**src/rtl/pc_gen_pkg.sv**
```systemverilog
// pc_gen_pkg -- shared definitions for the program-counter generator.
//   state_t      : fetch FSM state encoding (IDLE, RUN, HOLD)
//   ChipEnable / ChipDisable : instruction memory chip-enable levels
//   JumpEnable   : asserted level of the redirect request inputs
package pc_gen_pkg;

   typedef enum logic [1:0] {
      S_IDLE = 2'd0,
      S_RUN  = 2'd1,
      S_HOLD = 2'd2
   } state_t;

   localparam logic ChipEnable  = 1'b1;
   localparam logic ChipDisable = 1'b0;
   localparam logic JumpEnable  = 1'b1;

endpackage

```
**src/rtl/redirect_buf.sv**
```systemverilog
// redirect_buf -- holds one redirect that arrived while fetch was stalled.
//   clk, rst        : clock, synchronous active-high reset
//   i_clr           : drop the pending entry (it has been consumed)
//   i_exc           : exception redirect to capture (always wins)
//   i_branch        : branch redirect to capture (never displaces an exception)
//   i_exc_addr      : aligned exception vector
//   i_branch_addr   : aligned branch target
//   o_valid         : an entry is pending
//   o_exc           : pending entry is an exception
//   o_target        : pending target address
module redirect_buf
   import pc_gen_pkg::*;
#(
   parameter int ADDR_W = 32
) (
   input  logic              clk,
   input  logic              rst,
   input  logic              i_clr,
   input  logic              i_exc,
   input  logic              i_branch,
   input  logic [ADDR_W-1:0] i_exc_addr,
   input  logic [ADDR_W-1:0] i_branch_addr,
   output logic              o_valid,
   output logic              o_exc,
   output logic [ADDR_W-1:0] o_target
);

   logic              r_valid;
   logic              r_exc;
   logic [ADDR_W-1:0] r_target;

   always_ff @(posedge clk) begin
      if (rst || i_clr) begin
         r_valid  <= 1'b0;
         r_exc    <= 1'b0;
         r_target <= '0;
      end else if (i_exc) begin
         r_valid  <= 1'b1;
         r_exc    <= 1'b1;
         r_target <= i_exc_addr;
      end else if (i_branch && !(r_valid && r_exc)) begin
         // a pending exception is sticky against later branches
         r_valid  <= 1'b1;
         r_exc    <= 1'b0;
         r_target <= i_branch_addr;
      end
   end

   assign o_valid  = r_valid;
   assign o_exc    = r_exc;
   assign o_target = r_target;

endmodule

```
**src/rtl/pc_gen.sv**
```systemverilog
// pc_gen -- instruction fetch program-counter generator.
//   clk, rst              : clock, synchronous active-high reset
//   stall_i               : hold PC, downstream not accepting the fetch
//   branch_flag_i         : branch redirect pulse
//   branch_target_addr_i  : branch target, sampled with branch_flag_i
//   exc_flag_i            : exception redirect pulse (to EXC_VEC)
//   pc_o                  : current fetch address
//   ce_o                  : instruction memory chip enable
//   redirect_pending_o    : a redirect is waiting for the stall to drop
module pc_gen
   import pc_gen_pkg::*;
#(
   parameter int                ADDR_W    = 32,
   parameter int                INC       = 1,
   parameter logic [ADDR_W-1:0] RESET_VEC = '0,
   parameter logic [ADDR_W-1:0] EXC_VEC   = ADDR_W'('h20)
) (
   input  logic              clk,
   input  logic              rst,
   input  logic              stall_i,
   input  logic              branch_flag_i,
   input  logic [ADDR_W-1:0] branch_target_addr_i,
   input  logic              exc_flag_i,
   output logic [ADDR_W-1:0] pc_o,
   output logic              ce_o,
   output logic              redirect_pending_o
);

   // INC is a power of two, so INC-1 covers exactly the sub-fetch bits
   localparam logic [ADDR_W-1:0] ALIGN_MASK = ~(ADDR_W'(INC) - ADDR_W'(1));

   state_t            r_state;
   state_t            w_state_nxt;
   logic [ADDR_W-1:0] r_pc;
   logic [ADDR_W-1:0] w_pc_nxt;

   logic              w_exc;
   logic              w_br;
   logic [ADDR_W-1:0] w_exc_addr;
   logic [ADDR_W-1:0] w_br_addr;
   logic              w_buf_exc;
   logic              w_buf_br;
   logic              w_buf_clr;
   logic              w_pend_valid;
   logic              w_pend_exc;
   logic [ADDR_W-1:0] w_pend_target;

   assign w_exc      = (exc_flag_i == JumpEnable);
   assign w_br       = (branch_flag_i == JumpEnable);
   assign w_exc_addr = EXC_VEC & ALIGN_MASK;
   assign w_br_addr  = branch_target_addr_i & ALIGN_MASK;

   redirect_buf #(.ADDR_W(ADDR_W)) u_redirect_buf (
      .clk           (clk),
      .rst           (rst),
      .i_clr         (w_buf_clr),
      .i_exc         (w_buf_exc),
      .i_branch      (w_buf_br),
      .i_exc_addr    (w_exc_addr),
      .i_branch_addr (w_br_addr),
      .o_valid       (w_pend_valid),
      .o_exc         (w_pend_exc),
      .o_target      (w_pend_target)
   );

   always_ff @(posedge clk) begin
      if (rst) begin
         r_state <= S_IDLE;
         r_pc    <= RESET_VEC;
      end else begin
         r_state <= w_state_nxt;
         r_pc    <= w_pc_nxt;
      end
   end

   always_comb begin
      w_state_nxt = r_state;
      w_pc_nxt    = r_pc;
      w_buf_exc   = 1'b0;
      w_buf_br    = 1'b0;
      w_buf_clr   = 1'b0;
      case (r_state)
         S_IDLE: begin
            // redirects and stall are ignored; first fetch is RESET_VEC
            w_state_nxt = S_RUN;
            w_pc_nxt    = RESET_VEC;
         end
         S_RUN: begin
            if (!stall_i) begin
               if (w_exc)     w_pc_nxt = w_exc_addr;
               else if (w_br) w_pc_nxt = w_br_addr;
               else           w_pc_nxt = r_pc + ADDR_W'(INC);
            end else if (w_exc || w_br) begin
               w_buf_exc   = w_exc;
               w_buf_br    = w_br;
               w_state_nxt = S_HOLD;
            end
         end
         S_HOLD: begin
            if (stall_i) begin
               w_buf_exc = w_exc;
               w_buf_br  = w_br;
            end else begin
               w_state_nxt = S_RUN;
               w_buf_clr   = 1'b1;
               // same-cycle requests follow the same precedence as the buffer
               if (w_exc)                     w_pc_nxt = w_exc_addr;
               else if (w_br && !w_pend_exc)  w_pc_nxt = w_br_addr;
               else if (w_pend_valid)         w_pc_nxt = w_pend_target;
            end
         end
         default: w_state_nxt = S_IDLE;
      endcase
   end

   assign pc_o               = r_pc;
   assign ce_o               = (r_state == S_IDLE) ? ChipDisable : ChipEnable;
   assign redirect_pending_o = (r_state == S_HOLD);

endmodule

```
**config.mk**
```make
export PLATFORM = ihp-sg13g2
export DESIGN_NAME = pc_gen
export DESIGN_NICKNAME = d
export VERILOG_FILES = /design/src/rtl/pc_gen_pkg.sv /design/src/rtl/redirect_buf.sv /design/src/rtl/pc_gen.sv
export SDC_FILE = /design/constraint.sdc
export NUM_CORES = 1
export LEC_CHECK = 0
export ABC_CLOCK_PERIOD_IN_PS = 1500
export BUFFER_PORTS_ARGS = -buffer_cell sg13g2_buf_2
export CAP_MARGIN = 10
export CELL_PAD_IN_SITES_DETAIL_PLACEMENT = 1
export CELL_PAD_IN_SITES_GLOBAL_PLACEMENT = 1
export CORE_UTILIZATION = 39
export DETAILED_ROUTE_END_ITERATION = 8
export PLACE_DENSITY_LB_ADDON = 0.1
export SLEW_MARGIN = 20
export SYNTH_ARGS = -nofsm -noshare
export SYNTH_HDL_FRONTEND = slang
export SYNTH_SLANG_ARGS = --single-unit
```
**constraint.sdc**
```tcl
create_clock -name clk -period 1.5 [get_ports clk]
set_input_delay 0.15 -clock clk [delete_from_list [all_inputs] [get_ports clk]]
set_output_delay 0.15 -clock clk [all_outputs]
set_load 0.1 [all_outputs]
```
# Word level (Yosys, flattened, before mapping)
# Index checks and enable logic that the tools add are counted.
[word_totals]
inputBits = 37
register_bits = 68
out_inout_bits = 34
wordCells = 56
[classes]
reduce_logical = 13
n_addsub = 1
eq_ne = 7
muxes = 29
[ops]
columns = ["op", "count"]
rows = [
  ["$mux 32", 7],
  ["$pmux 32 s3", 1],
  ["$add 32x1->32 const B", 1],
  ["$mux 1", 13],
  ["$mux 6", 2],
  ["$ne 2x2->1 const B", 4],
  ["$mux 2", 3],
  ["$pmux 2 s3", 1],
  ["$ne 4x2->1 const B", 1],
  ["$pmux 1 s2", 2],
  ["$reduce_and 4->1", 1],
  ["$logic_and 1x1->1", 3],
  ["$reduce_and 3->1", 1],
  ["$reduce_bool 3->1", 1],
  ["$eq 2x1->1 const B", 1],
  ["$eq 2x2->1 const B", 1],
  ["$logic_not 1->1", 2],
  ["$logic_not 2->1", 1],
  ["$logic_or 1x1->1", 2],
  ["$reduce_bool 2->1", 1],
  ["$reduce_or 2->1", 1],
]

# Longest topological paths before layout
# Gate-level depths: netlist of run 1.
[depth]
ltp_word = 7
depth_mapped = 10
depth_no_buf = 6

# Hierarchy
# A second synthesis of run 1 with hierarchy kept.
[unflattened]
hier_cells = 563
area_unflattened_um2 = 8347.2
[by_module_without_submodules]
columns = ["module", "cells_per_inst", "seq_area_each_um2", "area_per_inst_um2", "instances"]
rows = [
  ["pc_gen", 369, 1665.6, 4977.9, 1],
  ["redirect_buf", 194, 1665.6, 3369.3, 1],
]

# Least setup slack after synthesis of run 1
# OpenSTA, ideal clock, no wires.
[synth_path]
path_type = "register to register"
start = "register r_pc[2], in the netlist pc_o[2]"
end = "register r_pc[29], in the netlist pc_o[29]"
required_time_ns = 1.361
stages_incl_launch_ff = 9
arrival_ns = 1.530
synth_period_minus_slack_ns = 1.668
slack_ns = -0.168
n_path_buf = 2
cell_sequence = "dfrbpq_1 -> buf_4 -> and3_1 -> buf_2 -> nand4_1 -> or2_2 -> or2_1 -> a21o_1 -> a221oi_1"
[synth_via]
elab_chain_len = 5
[synth_rtl]
columns = ["element", "line_no", "source"]
rows = [
  ["start: declaration", "pc_gen.sv:34", "logic [ADDR_W-1:0] r_pc;"],
  ["start signal: assignment", "pc_gen.sv:72", "r_pc <= w_pc_nxt;"],
  ["$add 32x1->32", "pc_gen.sv:92", "else w_pc_nxt = r_pc + ADDR_W'(INC);"],
  ["$mux 32", "pc_gen.sv:91", "else if (w_br) w_pc_nxt = w_br_addr;"],
  ["$mux 32", "pc_gen.sv:90", "if (w_exc) w_pc_nxt = w_exc_addr;"],
  ["$mux 32", "pc_gen.sv:89", "if (!stall_i) begin"],
  ["$pmux 32 s3", "pc_gen.sv:82", "case (r_state)"],
]
# No other way between the ends. The select of a mux whose other input is x is not followed.
# A chain may end at the register's enable or synchronous reset.

# Worst setup path in the final report of run 1
[layout_path]
start = "register r_pc[6], in the netlist pc_o[6]"
end = "register r_pc[31], in the netlist pc_o[31]"
# Same word-level chain as after synthesis.

==> metrics, run 1 <==
result of the run=complete, but fails checks; violations in the final reports=fanout limit; number of ports placed on the die boundary=71; proportion of netlist area held by the largest area contributor=43.1%; netlist area before placement=7720 sq um; number of filler instances in the final layout=1364; Synth area leader=sg13g2_dfrbpq_1; highest-count cells in the layout ignoring fill and taps=95 x sg13g2_nand2_1, 77 x sg13g2_buf_2, 68 x sg13g2_tiehi, 61 x sg13g2_a21oi_1, 53 x sg13g2_buf_1; PwrDens=560 nW/um^2; number of pins exceeding their max-slew limit in the final report=0; fin cells=707; R2R cell count=7; Layout Nets=732; Detailed Place HPWL=15500 um; Post-Syn Instances=524; leakage power=558 nW; clock tree sinks=68; highest attainable clock frequency=714 MHz; pins over their fanout limit=1; endpoints failing hold=0; Reg clk slew, reported paths=0.03 ns; H-tree Lvls=4; Setup Viol. Count Final=0; residual DRC count=0; most frequent standard cell in the layout excluding fill and tap cells=sg13g2_nand2_1; per-cell via count in the routed design=5.93; DRT antenna net count=0; placeable core region=19100 sq um; startpoint type of the worst setup path=register; Die Footprint=30900 sq um; post-synthesis area per instance=14.7 sq um; # hold bufs at CTS=0; final setup skew=0.00841 ns; peak supply drop=0.00975 V; CTS tree=built; headroom to the max-slew limit=87.8%; initial drt markers=176; total inserted antenna cells=0; slew of the pin with the lowest slew margin=0.305 ns; clock network latency to the later pin of the worst-skew pair=0.30 ns; Critical Path End Type=register; hold path depth=3; cell types occupying the most area after synthesis=sg13g2_dfrbpq_1 43%, sg13g2_nand2_1 8.9%, sg13g2_a21oi_1 7.2%; number of global-route vias before repair=4542; pin count of the biggest net entering global routing=17; flops & latches, synth=68; number of vias after detailed routing=4192; cts bufs inserted=17; Routed wire per std cell=27.8 um; share of the clock period used by the worst path=93.4%; Post-Route Utilization=51.6%; Chip Width=176 um; Data required, critical path=1.67 ns; Clock Path Buffers=2; number of warning messages in the yosys log=1; # rows=36; cell at the root of the clock tree=sg13g2_buf_8; number of max-cap violations=0; Congestion Overflow GR=0; final period demand of the worst path=1.40 ns; Initial Utilization=40.5%; sequential share of the synthesized area=43.1%; Tapcell Cnt=0; last weighted congestion value of the routability-driven placer=0.477; WL final=19600 um; router iterations before antenna repair=4; number of antenna violations at the first check in global routing=0; vertical extent of the die=176 um; first-pass GRT wire length=30500 um; port buffer count=70; path category of the worst min-delay check=in -> reg; fraction of final layout cells sized beyond drive strength 1=19.0%; highest net fanout along the worst path=6; worst setup path class=reg -> reg; GRT Total Usage=8.79%; unique cell type count in the Yosys netlist=30; critical path data arrival time=1.57 ns; # placed instances=671; area growth from synthesis to final layout=27.3%
-- cells in the mapped netlist --
master           count
sg13g2_a22oi_1      17
sg13g2_inv_1        15
sg13g2_or2_2         1
sg13g2_a221oi_1     17
sg13g2_nor3_2        4
sg13g2_nand2_1      95
sg13g2_xor2_1        8
sg13g2_nor2_1       15
sg13g2_dfrbpq_1     68
sg13g2_buf_8         2
sg13g2_buf_1        19
sg13g2_or2_1        10
sg13g2_nand3_1      28
sg13g2_mux2_1       15
sg13g2_and4_1        5
sg13g2_nand3b_1      2
sg13g2_a21o_1       16
sg13g2_buf_2        26
sg13g2_xnor2_1       4
sg13g2_nor4_1        4
sg13g2_nor2b_1       4
sg13g2_buf_4         4
sg13g2_a21oi_1      61
sg13g2_nand4_1       8
sg13g2_and2_1        7
sg13g2_o21ai_1      41
sg13g2_nor3_1       11
sg13g2_and3_1        7
sg13g2_tiehi         1
sg13g2_nand2b_1      9
-- stage by stage --
stage                     worst slack (ns)  setup TNS, ns  total power [mW]  hold WS [ns]  instance area (sq um)
after floorplan                     0.0172              0              3.00         0.253                   8250
after global placement               0.151              0              3.16         0.284                   8950
after global routing               -0.0159        -0.0312              5.70       0.00580                   9830
after detailed placement            0.0960              0              3.18         0.291                   8950
after CTS                           0.0605              0              5.54        0.0115                   9780
final                               0.0992              0              5.50        0.0262                   9830
-- flip-flops by register name, summed over array words and instances (netlist names) --
name / cells
pc_o: 32
u_redirect_buf.o_valid: 1
u_redirect_buf.o_target: 32
u_redirect_buf.o_exc: 1
r_state: 2
-- power breakdown --
group          total (mW)  switching (mW)  internal, mW
Sequential           2.61          0.0509          2.55
Combinational       0.554           0.376         0.178
Clock                2.34           0.708          1.63
Total                5.50            1.13          4.37
-- worst max-delay path: stages (launching register included) --
cell and delay, ns:
sg13g2_dfrbpq_2 0.22, sg13g2_and4_2 0.23, sg13g2_nand4_1 0.14, sg13g2_buf_2 0.12, sg13g2_nor3_2 0.15, sg13g2_nand4_1 0.16, sg13g2_a221oi_1 0.17, sg13g2_nor3_1 0.08
-- metal layers --
layer	vias up	routed length, um	GRT usage, %
Metal3	76	8970	14.3
Metal1	2172	-	-
Metal4	0	485	0.191
Metal2	1944	10200	21.5
Metal5	-	0	0
-- cell families (layout without fill, tap and decap cells) --
family                 Yosys count  count (layout)  share of synthesized area, %
XOR/XNOR                        12              12                          2.26
multiplexers                    15              15                          3.52
flip-flops                      68              68                          43.1
buffers and inverters           66             182                          7.26
other                            1              68                        0.0940
AND/OR/NAND/NOR                210             210                          23.5
AO/OA/AOI/OAI                  152             152                          20.2
-- final cells by class --
class	instances	area, sq um	area share [%]
clock inverter	12	65.3	0.664
inverter	15	81.6	0.830
clock buffer	19	764	7.77
multi-input combinational	389	3830	39.0
tie	68	494	5.02
timing repair buffer	136	1220	12.4
sequential	68	3370	34.3
-- final timing paths --
path | slack (ns) | endpoint | from
max | 0.1 | pc_o[31] | pc_o[6]
min | 0.03 | u_redirect_buf.o_target[12] | branch_target_addr_i[12]
max reg2reg | 0.1 | pc_o[31] | pc_o[6]
min reg2reg | 0.30 | u_redirect_buf.o_target[19] | u_redirect_buf.o_target[19]
-- repair_timing --
action | 4_1_cts | 5_1_grt
setup buffers | 0 | 5
gates resized for setup | 0 | 7
setup endpoints to repair | 0 | 22
Note: power is estimated with default switching activity, not from simulation.
==> run 2, diff against run 1 <==
--- a/config.mk
+++ b/config.mk
@@ -11,8 +11,9 @@
 export CELL_PAD_IN_SITES_DETAIL_PLACEMENT = 1
 export CELL_PAD_IN_SITES_GLOBAL_PLACEMENT = 1
 export CORE_UTILIZATION = 39
+export CTS_BUF_LIST = sg13g2_buf_4
 export DETAILED_ROUTE_END_ITERATION = 8
-export PLACE_DENSITY_LB_ADDON = 0.1
+export PLACE_DENSITY = 0.77
 export SLEW_MARGIN = 20
 export SYNTH_ARGS = -nofsm -noshare
 export SYNTH_HDL_FRONTEND = slang
==> metrics, run 2 (synthesis gave the netlist of run 1 again) <==
number of antenna violations at the first check in global routing=0 (unchanged); unrepaired setup endpoints after global routing=no; Detailed Place HPWL=15600 um (was 15500 um); cell at the root of the clock tree=sg13g2_buf_4 (was sg13g2_buf_8); most frequent standard cell in the layout excluding fill and tap cells=sg13g2_nand2_1 (unchanged); pins over their fanout limit=1 (unchanged); cell type with the highest occurrence count on the critical path=sg13g2_a21oi_1 (was sg13g2_nand4_1); Data required, critical path=1.67 ns (about the same); path category of the worst min-delay check=in -> reg (unchanged); flop2flop setup slack=0.07 ns (was 0.1 ns); headroom to the max-slew limit=88.8% (was 87.8%); number of max-cap violations=0 (unchanged); beginning of the worst register-to-register path=r_state[0] (was pc_o[6]); fraction of final layout cells sized beyond drive strength 1=19.2% (was 19.0%); critical path buffer and inverter count=2 (was 1); highest attainable clock frequency=698 MHz (was 714 MHz); initial drt markers=257 (was 176); residual DRC count=0 (unchanged); Tapcell Cnt=0 (unchanged); # rows=36 (unchanged); Setup Viol. Count Final=0 (unchanged); per-cell via count in the routed design=6.07 (was 5.93); violations in the final reports=fanout limit (unchanged); number of cells upsized or downsized after cts=0 (unchanged); endpoints failing hold=0 (unchanged); leakage power=580 nW (was 558 nW); worst-path cell with the longest stage delay=sg13g2_dfrbpq_1 (was sg13g2_and4_2); last weighted congestion value of the routability-driven placer=0.492 (was 0.477); clock tree sinks=68 (unchanged); placeable core region=19100 sq um (unchanged); router iterations before antenna repair=5 (was 4); highest net fanout along the worst path=8 (was 6); end of the worst register-to-register path=u_redirect_buf.o_target[23] (was pc_o[31]); peak supply drop=0.00859 V (was 0.00975 V); R2R cell count=7 (unchanged); Initial Utilization=40.5% (unchanged); Critical Path End Type=register (unchanged); number of vias after detailed routing=4228 (was 4192); share of the clock period used by the worst path=95.5% (was 93.4%); final setup TNS=0 ns (unchanged); Chip Width=176 um (unchanged); kind of cell adding the most delay to the critical path=simple AND/OR/NAND/NOR gates (unchanged); min-delay src=rst (was branch_target_addr_i[12]); Reg clk slew, reported paths=0.05 ns (was 0.03 ns); area growth from synthesis to final layout=19.7% (was 27.3%); H-tree Lvls=4 (unchanged); port buffer count=70 (unchanged); pin count of the biggest net entering global routing=17 (unchanged); instance area after placement=8910 sq um (was 8950 sq um); startpoint type of the worst setup path=register (unchanged); number of global-route vias before repair=4552 (was 4542); Clock Path Buffers=2 (unchanged); critical path data arrival time=1.60 ns (was 1.57 ns); result of the run=complete, but fails checks (unchanged); clock network latency to the later pin of the worst-skew pair=0.29 ns (was 0.30 ns); Layout Nets=722 (was 732); number of ports placed on the die boundary=71 (unchanged); Finished Cell Area=9240 sq um (was 9830 sq um); Routed wire per std cell=28.3 um (was 27.8 um); final period demand of the worst path=1.43 ns (was 1.40 ns); worst setup path class=reg -> reg (unchanged); highest-count cells in the layout ignoring fill and taps=95 x sg13g2_nand2_1, 81 x sg13g2_buf_2, 68 x sg13g2_tiehi, 61 x sg13g2_a21oi_1, 44 x sg13g2_dfrbpq_1 (was 95 x sg13g2_nand2_1, 77 x sg13g2_buf_2, 68 x sg13g2_tiehi, 61 x sg13g2_a21oi_1, 53 x sg13g2_buf_1); delay contributed by the slowest stage of the critical path=0.23 ns (about the same); post-layout worst setup margin=0.0675 ns (was 0.0992 ns); final setup skew=0.00848 ns (was 0.00841 ns); number of filler instances in the final layout=1406 (was 1364); final hold slack=0.0276 ns (was 0.0262 ns); PwrDens=442 nW/um^2 (was 560 nW/um^2); Congestion Overflow GR=0 (unchanged); number of pins exceeding their max-slew limit in the final report=0 (unchanged); # hold bufs at CTS=0 (unchanged); DRT antenna net count=0 (unchanged); Die Footprint=30900 sq um (unchanged); hold path depth=2 (was 3); fin cells=697 (was 707); endpoint with the worst hold slack=pc_o[16] (was u_redirect_buf.o_target[12]); # placed instances=666 (was 671); GRT Total Usage=8.86% (was 8.79%); first-pass GRT wire length=30900 um (was 30500 um); slew of the pin with the lowest slew margin=0.281 ns (was 0.305 ns); Post-Place Worst Slack=0.107 ns (was 0.0960 ns); cts bufs inserted=17 (unchanged); total inserted antenna cells=0 (unchanged); cell chain of the critical path=nand2b_1 -> a21oi_1 -> nand3_1 -> buf_1 -> buf_2 -> nand2_1 -> a21oi_1 (was and4_2 -> nand4_1 -> buf_2 -> nor3_2 -> nand4_1 -> a221oi_1 -> nor3_1); CTS tree=built (unchanged); total power=4.09 mW (was 5.50 mW); vertical extent of the die=176 um (unchanged); Post-CTS Setup Bufs=0 (unchanged); Post-Route Utilization=48.5% (was 51.6%); WL final=19700 um (was 19600 um)
## run 2: cell count changes in the layout (fill, tap and decap cells not counted)
| cell | previous run | this run |
|---|---|---|
| sg13g2_buf_8 | 5 | 4 |
| sg13g2_and4_2 | 1 | 0 |
| sg13g2_and4_1 | 4 | 5 |
| sg13g2_and3_2 | 1 | 0 |
| sg13g2_buf_4 | 4 | 19 |
| sg13g2_inv_1 | 27 | 29 |
| sg13g2_buf_16 | 16 | 0 |
| sg13g2_buf_1 | 53 | 39 |
| sg13g2_and3_1 | 6 | 7 |
| sg13g2_buf_2 | 77 | 81 |
## run 2: power by group
group | internal [mW] | switching [mW]
Sequential | 2.54 | 0.0494
Combinational | 0.174 | 0.385
Clock | 0.441 | 0.493
## run 2: worst max-delay path by stage
| stage | from | to | slack (ns) | cells after the start |
|---|---|---|---|---|
| finish | r_state[0] | u_redirect_buf.o_target[23] | 0.07 | 7 |
| global route | pc_o[6] | pc_o[31] | 0.002 | 6 |
| CTS | r_state[0] | u_redirect_buf.o_target[14] | 0.08 | 7 |
| detailed placement | branch_flag_i | pc_o[6] | 0.11 | 7 |
| global placement | pc_o[8] | pc_o[23] | 0.13 | 7 |
| floorplan | pc_o[2] | pc_o[29] | 0.02 | 8 |
## run 2: area by class of cell
| class | count | area, sq um | area share [%] |
|---|---|---|---|
| tie | 68 | 494 | 5.34 |
| timing repair buffer | 126 | 1140 | 12.3 |
| inverter | 15 | 81.6 | 0.883 |
| multi-input combinational | 389 | 3830 | 41.4 |
| clock inverter | 14 | 76.2 | 0.824 |
| clock buffer | 17 | 247 | 2.67 |
| sequential | 68 | 3370 | 36.5 |
## run 2: worst reg2reg max path, stage by stage, from the launching register on
cell	delay [ns]
sg13g2_dfrbpq_1	0.23
sg13g2_nand2b_1	0.21
sg13g2_a21oi_1	0.18
sg13g2_nand3_1	0.18
sg13g2_buf_1	0.19
sg13g2_buf_2	0.18
sg13g2_nand2_1	0.06
sg13g2_a21oi_1	0.07
## run 2: layer usage
metal | routed length [um] | GRT usage [%]
Metal5 | 57 | 0
Metal3 | 8570 | 13.5
Metal4 | 674 | 0
Metal2 | 10400 | 23.0
